## src/rtl/nab_axi_pkg.sv

```systemverilog
// rtl/nab_axi_pkg.sv - FSM state types, response codes and register indices for the nab AXI4-Lite block
package nab_axi_pkg;

    typedef enum logic [2:0] {
        W_IDLE,
        W_HAVE_A,
        W_HAVE_D,
        W_COMMIT,
        W_RESP
    } wr_state_t;

    typedef enum logic [1:0] {
        R_IDLE,
        R_ACCEPT,
        R_RESP
    } rd_state_t;

    localparam logic [1:0] RESP_OKAY   = 2'b00;
    localparam logic [1:0] RESP_SLVERR = 2'b10;

    localparam int DBG      = 3;
    localparam int PWM_DIV  = 8;
    localparam int PWM_DUTY = 9;

endpackage

```

## src/rtl/nab_axi_reg_bank.sv

```systemverilog
// rtl/nab_axi_reg_bank.sv - register storage, byte-lane merge and reg_wr pulses; AXI_REGS_WSTRB_EN enables lane writes
module nab_axi_reg_bank
    import nab_axi_pkg::*;
#(
    parameter int NUM_REGS = 11,
    parameter int IDX_W    = 7
) (
    input  logic                     clk,
    input  logic                     rst,
    input  logic                     commit,
    input  logic [IDX_W-1:0]         idx,
    input  logic [31:0]              wdata,
    input  logic [3:0]               wstrb,
    output logic [32*NUM_REGS-1:0]   reg_q,
    output logic [NUM_REGS-1:0]      reg_wr
);

    logic [31:0]         regs_q [NUM_REGS];
    logic [31:0]         regs_d [NUM_REGS];
    logic [NUM_REGS-1:0] reg_wr_q;
    logic [NUM_REGS-1:0] reg_wr_d;
    logic [3:0]          lane_en;
    logic [31:0]         lane_mask;

    always_comb begin
`ifdef AXI_REGS_WSTRB_EN
        lane_en = wstrb;
`else
        // Strobes are ignored: every lane is forced on.
        lane_en = wstrb | 4'hF;
`endif
        lane_mask = {{8{lane_en[3]}}, {8{lane_en[2]}}, {8{lane_en[1]}}, {8{lane_en[0]}}};
        for (int k = 0; k < NUM_REGS; k++) begin
            reg_wr_d[k] = commit && (idx == IDX_W'(k));
            regs_d[k]   = reg_wr_d[k] ? ((regs_q[k] & ~lane_mask) | (wdata & lane_mask))
                                      : regs_q[k];
        end
    end

    always_ff @(posedge clk or posedge rst) begin
        if (rst) begin
            for (int k = 0; k < NUM_REGS; k++) regs_q[k] <= '0;
            reg_wr_q <= '0;
        end else begin
            for (int k = 0; k < NUM_REGS; k++) regs_q[k] <= regs_d[k];
            reg_wr_q <= reg_wr_d;
        end
    end

    always_comb begin
        reg_q = '0;
        for (int k = 0; k < NUM_REGS; k++) reg_q[32*k +: 32] = regs_q[k];
    end

    assign reg_wr = reg_wr_q;

endmodule

```

## src/rtl/nab_axi_lite_regs.sv

```systemverilog
// rtl/nab_axi_lite_regs.sv - AXI4-Lite responder with write/read FSMs and address decode; AXI_REGS_WSTRB_EN enables byte-lane writes
module nab_axi_lite_regs
    import nab_axi_pkg::*;
#(
    parameter int ADDR_W   = 9,
    parameter int NUM_REGS = 11
) (
    input  logic                   S_AXI_ACLK,
    input  logic                   S_AXI_ARESET,
    input  logic [ADDR_W-1:0]      S_AXI_AWADDR,
    input  logic                   S_AXI_AWVALID,
    output logic                   S_AXI_AWREADY,
    input  logic [31:0]            S_AXI_WDATA,
    input  logic [3:0]             S_AXI_WSTRB,
    input  logic                   S_AXI_WVALID,
    output logic                   S_AXI_WREADY,
    output logic [1:0]             S_AXI_BRESP,
    output logic                   S_AXI_BVALID,
    input  logic                   S_AXI_BREADY,
    input  logic [ADDR_W-1:0]      S_AXI_ARADDR,
    input  logic                   S_AXI_ARVALID,
    output logic                   S_AXI_ARREADY,
    output logic [31:0]            S_AXI_RDATA,
    output logic [1:0]             S_AXI_RRESP,
    output logic                   S_AXI_RVALID,
    input  logic                   S_AXI_RREADY,
    output logic [32*NUM_REGS-1:0] reg_q,
    output logic [NUM_REGS-1:0]    reg_wr
);

    localparam int                IDX_W    = ADDR_W - 2;
    localparam logic [IDX_W-1:0]  LAST_IDX = IDX_W'(NUM_REGS - 1);

    wr_state_t        wr_state_q, wr_state_d;
    rd_state_t        rd_state_q, rd_state_d;
    logic             rst_done_q, rst_done_d;
    logic             awready_q, awready_d, wready_q, wready_d, arready_q, arready_d;
    logic             bvalid_q, bvalid_d, rvalid_q, rvalid_d;
    logic [1:0]       bresp_q, bresp_d, rresp_q, rresp_d;
    logic [31:0]      rdata_q, rdata_d, wdata_q, wdata_d;
    logic [3:0]       wstrb_q, wstrb_d;
    logic [IDX_W-1:0] aw_idx_q, aw_idx_d, ar_idx_q, ar_idx_d;
    logic             aw_hs, w_hs, ar_hs, aw_in_range, ar_in_range, commit;
    logic [31:0]      rd_word;

    assign aw_hs       = S_AXI_AWVALID && awready_q;
    assign w_hs        = S_AXI_WVALID && wready_q;
    assign ar_hs       = S_AXI_ARVALID && arready_q;
    assign aw_in_range = aw_idx_q <= LAST_IDX;
    assign ar_in_range = ar_idx_q <= LAST_IDX;
    assign commit      = (wr_state_q == W_COMMIT) && aw_in_range;
    assign rst_done_d  = 1'b1;

    // READY pulses for one cycle only; accepts are blocked on the first edge out of reset.
    always_comb begin
        wr_state_d = wr_state_q;
        awready_d  = 1'b0;
        wready_d   = 1'b0;
        bvalid_d   = bvalid_q;
        bresp_d    = bresp_q;
        aw_idx_d   = aw_hs ? IDX_W'(S_AXI_AWADDR >> 2) : aw_idx_q;
        wdata_d    = w_hs ? S_AXI_WDATA : wdata_q;
        wstrb_d    = w_hs ? S_AXI_WSTRB : wstrb_q;
        case (wr_state_q)
            W_IDLE: begin
                awready_d = rst_done_q && S_AXI_AWVALID && !awready_q;
                wready_d  = rst_done_q && S_AXI_WVALID && !wready_q;
                if (aw_hs && w_hs) wr_state_d = W_COMMIT;
                else if (aw_hs)    wr_state_d = W_HAVE_A;
                else if (w_hs)     wr_state_d = W_HAVE_D;
            end
            W_HAVE_A: begin
                wready_d = S_AXI_WVALID && !wready_q;
                if (w_hs) wr_state_d = W_COMMIT;
            end
            W_HAVE_D: begin
                awready_d = S_AXI_AWVALID && !awready_q;
                if (aw_hs) wr_state_d = W_COMMIT;
            end
            W_COMMIT: begin
                bvalid_d   = 1'b1;
                bresp_d    = aw_in_range ? RESP_OKAY : RESP_SLVERR;
                wr_state_d = W_RESP;
            end
            W_RESP: begin
                if (S_AXI_BREADY) begin
                    bvalid_d   = 1'b0;
                    wr_state_d = W_IDLE;
                end
            end
            default: wr_state_d = W_IDLE;
        endcase
    end

    always_comb begin
        rd_word = '0;
        for (int k = 0; k < NUM_REGS; k++)
            if (ar_idx_q == IDX_W'(k)) rd_word = reg_q[32*k +: 32];
    end

    always_comb begin
        rd_state_d = rd_state_q;
        arready_d  = 1'b0;
        rvalid_d   = rvalid_q;
        rresp_d    = rresp_q;
        rdata_d    = rdata_q;
        ar_idx_d   = ar_hs ? IDX_W'(S_AXI_ARADDR >> 2) : ar_idx_q;
        case (rd_state_q)
            R_IDLE: begin
                arready_d = rst_done_q && S_AXI_ARVALID && !arready_q;
                if (ar_hs) rd_state_d = R_ACCEPT;
            end
            R_ACCEPT: begin
                rvalid_d   = 1'b1;
                rdata_d    = ar_in_range ? rd_word : 32'h0;
                rresp_d    = ar_in_range ? RESP_OKAY : RESP_SLVERR;
                rd_state_d = R_RESP;
            end
            R_RESP: begin
                if (S_AXI_RREADY) begin
                    rvalid_d   = 1'b0;
                    rd_state_d = R_IDLE;
                end
            end
            default: rd_state_d = R_IDLE;
        endcase
    end

    always_ff @(posedge S_AXI_ACLK or posedge S_AXI_ARESET) begin
        if (S_AXI_ARESET) begin
            wr_state_q <= W_IDLE;
            rd_state_q <= R_IDLE;
            rst_done_q <= 1'b0;
            awready_q  <= 1'b0;
            wready_q   <= 1'b0;
            arready_q  <= 1'b0;
            bvalid_q   <= 1'b0;
            rvalid_q   <= 1'b0;
            bresp_q    <= '0;
            rresp_q    <= '0;
            rdata_q    <= '0;
            wdata_q    <= '0;
            wstrb_q    <= '0;
            aw_idx_q   <= '0;
            ar_idx_q   <= '0;
        end else begin
            wr_state_q <= wr_state_d;
            rd_state_q <= rd_state_d;
            rst_done_q <= rst_done_d;
            awready_q  <= awready_d;
            wready_q   <= wready_d;
            arready_q  <= arready_d;
            bvalid_q   <= bvalid_d;
            rvalid_q   <= rvalid_d;
            bresp_q    <= bresp_d;
            rresp_q    <= rresp_d;
            rdata_q    <= rdata_d;
            wdata_q    <= wdata_d;
            wstrb_q    <= wstrb_d;
            aw_idx_q   <= aw_idx_d;
            ar_idx_q   <= ar_idx_d;
        end
    end

    nab_axi_reg_bank #(
        .NUM_REGS (NUM_REGS),
        .IDX_W    (IDX_W)
    ) u_bank (
        .clk    (S_AXI_ACLK),
        .rst    (S_AXI_ARESET),
        .commit (commit),
        .idx    (aw_idx_q),
        .wdata  (wdata_q),
        .wstrb  (wstrb_q),
        .reg_q  (reg_q),
        .reg_wr (reg_wr)
    );

    assign S_AXI_AWREADY = awready_q;
    assign S_AXI_WREADY  = wready_q;
    assign S_AXI_ARREADY = arready_q;
    assign S_AXI_BVALID  = bvalid_q;
    assign S_AXI_BRESP   = bresp_q;
    assign S_AXI_RVALID  = rvalid_q;
    assign S_AXI_RRESP   = rresp_q;
    assign S_AXI_RDATA   = rdata_q;

endmodule

```

## config.mk

```make
export PLATFORM = asap7
export DESIGN_NAME = nab_axi_lite_regs
export DESIGN_NICKNAME = d
export VERILOG_FILES = /design/src/rtl/nab_axi_pkg.sv /design/src/rtl/nab_axi_reg_bank.sv /design/src/rtl/nab_axi_lite_regs.sv
export SDC_FILE = /design/constraint.sdc
export NUM_CORES = 1
export LEC_CHECK = 0
export BUFFER_PORTS_ARGS = -buffer_cell BUFx4_ASAP7_75t_R
export CORE_MARGIN = 1.2
export CORE_UTILIZATION = 41
export CORNER = WC
export CTS_BUF_LIST = BUFx16f_ASAP7_75t_R
export DETAILED_ROUTE_END_ITERATION = 8
export PLACE_DENSITY = 0.65
export RECOVER_POWER = 100
export SYNTH_ARGS = -nofsm -noshare
export SYNTH_HDL_FRONTEND = slang
export SYNTH_HIERARCHICAL = 1
export SYNTH_MINIMUM_KEEP_SIZE = 0
export SYNTH_SLANG_ARGS = --single-unit
```

## constraint.sdc

```tcl
# times in ps, capacitances in fF
create_clock -name S_AXI_ACLK -period 2430 [get_ports S_AXI_ACLK]
set_input_delay 729 -clock S_AXI_ACLK [delete_from_list [all_inputs] [get_ports S_AXI_ACLK]]
set_output_delay 729 -clock S_AXI_ACLK [all_outputs]
set_load 10 [all_outputs]
```

==> results by group <==
Placement
  • IO buf count: 454
  • Routability Congestion: 0.606
  • DP Wirelength: about 7700 um
  • Post-DP Area: ~400 sq um

STA
  • Final setup viols: 0
  • Clock Skew: about 12 ps
  • Clock period minus final worst setup slack: 1629 ps
  • Fmax achieved: ~610 MHz
  • Period utilization: 0.671
  • Slew Viols, Final: 579
  • Final Hold Viols: 0
  • Slew @ Worst Pin: 1203 ps
  • RSZ-0062 raised after global routing: false
  • Setup tns final: 0 ps
  • Max_slew headroom: -2.76

Power
  • Pleak: a little under 5000 nW
  • Cell Pwr Density: about 1100 nW/um^2
  • Worst vdd ir: about 580 uV

Worst setup path
  • R2R Path Start: wr_state_q[2]
  • CP arrival: about 1800 ps
  • Critical Path RT: 2559 ps
  • Reg2reg end: u_bank/reg_q[325]
  • Crit Path Max Fanout: 86
  • R2R setup slack: ~1400 ps
  • Worst Reg2Reg Path Length in Cells: 8
  • Crit Path Category: primary input to async pin
  • Worst setup SP type: primary input
  • Setup crit start: S_AXI_ARESET
  • CP Capture Type: async pin

Routing
  • Routed Antenna Nets: 0
  • Via count: about 27,000
  • Initial DRC Count: a little under 800
  • Average vias per placed instance: ~7.7
  • Residual DRC: 0
  • Routed length per instance: roughly 3 um
  • Total Wirelength: between 10,000 and 15,000 um
  • TritonRoute pass-1 iters: 6

Synth
  • Syn avg cell area: about 0.14 sq um
  • Cells after Synth: between 2,000 and 2,500
  • Syn. warnings: 33
  • Post-synth design cell area: ~340 sq um

Clock tree
  • Cts bufs inserted: 27
  • Setup bufs post-CTS: 0
  • Post-CTS Resized: 0
  • Hold-fix buffers, CTS: 0
  • Clock tree buffer depth: 3
  • Clock sinks: 454
  • Htree depth: 1
  • Worst-path clk slew: 23 ps
  • CTS root buf: BUFx16f
  • CTS tree: built
  • Worst skew pair latency: approximately 110 ps

Min path
  • HP Class: flop to flop
  • Worst hold endpoint: S_AXI_RRESP[1]
  • Hold Startpoint: S_AXI_RRESP[1]
  • Hold Crit Depth: 1

Final layout
  • Diodes inserted: 0
  • Area grow syn2layout: 17.4%
  • Fin area: approximately 400 sq um
  • Layout cell share with drive strength beyond 1: 0.436
  • Final net count: around 3,200

Floorplan
  • Die area: a little under 1000 sq um
  • Core Area: between 800 and 900 sq um
  • Die extent in y: 31.2 um
  • Initial core utilization: 0.414
  • # rows: approximately 110
  • I/O pins: around 470
  • Chip width: about 31 um

Status
  • Outcome: complete, but fails checks
  • Failing checks: capacitance limit, slew limit

Global routing
  • Grt ovf: 0
  • First-pass GRT wire length: 14,700 um
  • Gr usage total: 0.123
  • Pin count of the biggest net entering global routing: 87
  • Vias in the first global route: ~23,000

Job
  • Max-cap violation count: 2
-- flip-flops by register name, summed over array words and instances, names as in the netlist --
| signal | count |
|---|---|
| S_AXI_BVALID | 1 |
| S_AXI_BRESP | 1 |
| S_AXI_RDATA | 32 |
| u_bank/reg_wr | 11 |
| S_AXI_RVALID | 1 |
| rd_state_q | 2 |
| wr_state_q | 3 |
| aw_idx_q | 7 |
| S_AXI_AWREADY | 1 |
| S_AXI_RRESP | 1 |
| S_AXI_WREADY | 1 |
| u_bank/reg_q | 352 |
| wdata_q | 32 |
| ar_idx_q | 7 |
| S_AXI_ARREADY | 1 |
| rst_done_q | 1 |
-- report_power, final --
| group | switching (mW) | internal, mW |
|---|---|---|
| clock | 0.0628 | 0.0620 |
| combinational | 0.104 | 0.0482 |
| sequential | 0.00675 | 0.134 |
-- per-layer routing --
| layer | part of all wire | vias to the layer above | global-route usage | wire length, um |
|---|---|---|---|---|
| M7 | 0 | - | 0 | 0 |
| M6 | 0 | 0 | 0 | 0 |
| M5 | 0.033 | 0 | 0.0225 | 342 |
| M4 | 0.13 | 353 | 0.0404 | 1370 |
| M3 | 0.46 | 2259 | 0.236 | 4750 |
| M2 | 0.38 | 15064 | 0.306 | 3910 |
| M1 | - | 8903 | - | - |
-- worst max-delay path: stages --
cell and delay (ps):
BUFx4 35, INVx1 490, BUFx5 295, BUFx5 130
-- cells in the final DEF, fill, tap and decap left out, types with 26 or more instances in the layout --
cell,count
BUFx4,51
NAND2x1,78
TIEHIx1,455
OA21x2,429
BUFx2,430
AND2x2,46
INVx1,475
OA221x2,26
AO221x1,59
AO21x1,200
OR3x1,40
BUFx16f,27
DFFASRHQNx1,454
OR2x2,259
OA211x2,41
OA22x2,62
-- stage by stage --
stage | setup WS (ps) | util | std cells | power [mW] | hold slack, ps
CTS | 1339 | 0.501 | 3473 | 0.427 | 85.6
detailed placement | 1260 | 0.488 | 3424 | 0.304 | 83.8
floorplan | 826 | - | 2860 | 0.271 | 79.6
global placement | 1269 | 0.488 | 3424 | 0.302 | 83.9
finish | 801 | 0.486 | 3473 | 0.422 | 87.8
global route | 727 | 0.486 | 3473 | 0.435 | 88.4
-- cell type report --
cell class                      count  area, sq um
Clock inverter                     22         1.85
Multi-Input combinational cell   1290          132
Inverter                          469         20.5
Sequential cell                   454          172
Clock buffer                       27         8.66
Fill cell                        4462          423
Timing Repair Buffer              488         37.4
Tap cell                          266         7.76
Tie cell                          457         20.0
-- worst max path at each step --
stage / cells after the start / end
after global placement: 4 / u_bank/reg_q[187]
final: 4 / u_bank/reg_q[28]
after global routing: 4 / u_bank/reg_q[28]
after detailed placement: 4 / u_bank/reg_q[156]
after CTS: 2 / S_AXI_ARREADY
after floorplan: 1 / u_bank/reg_q[0]
(Power assumes the default switching activity.)
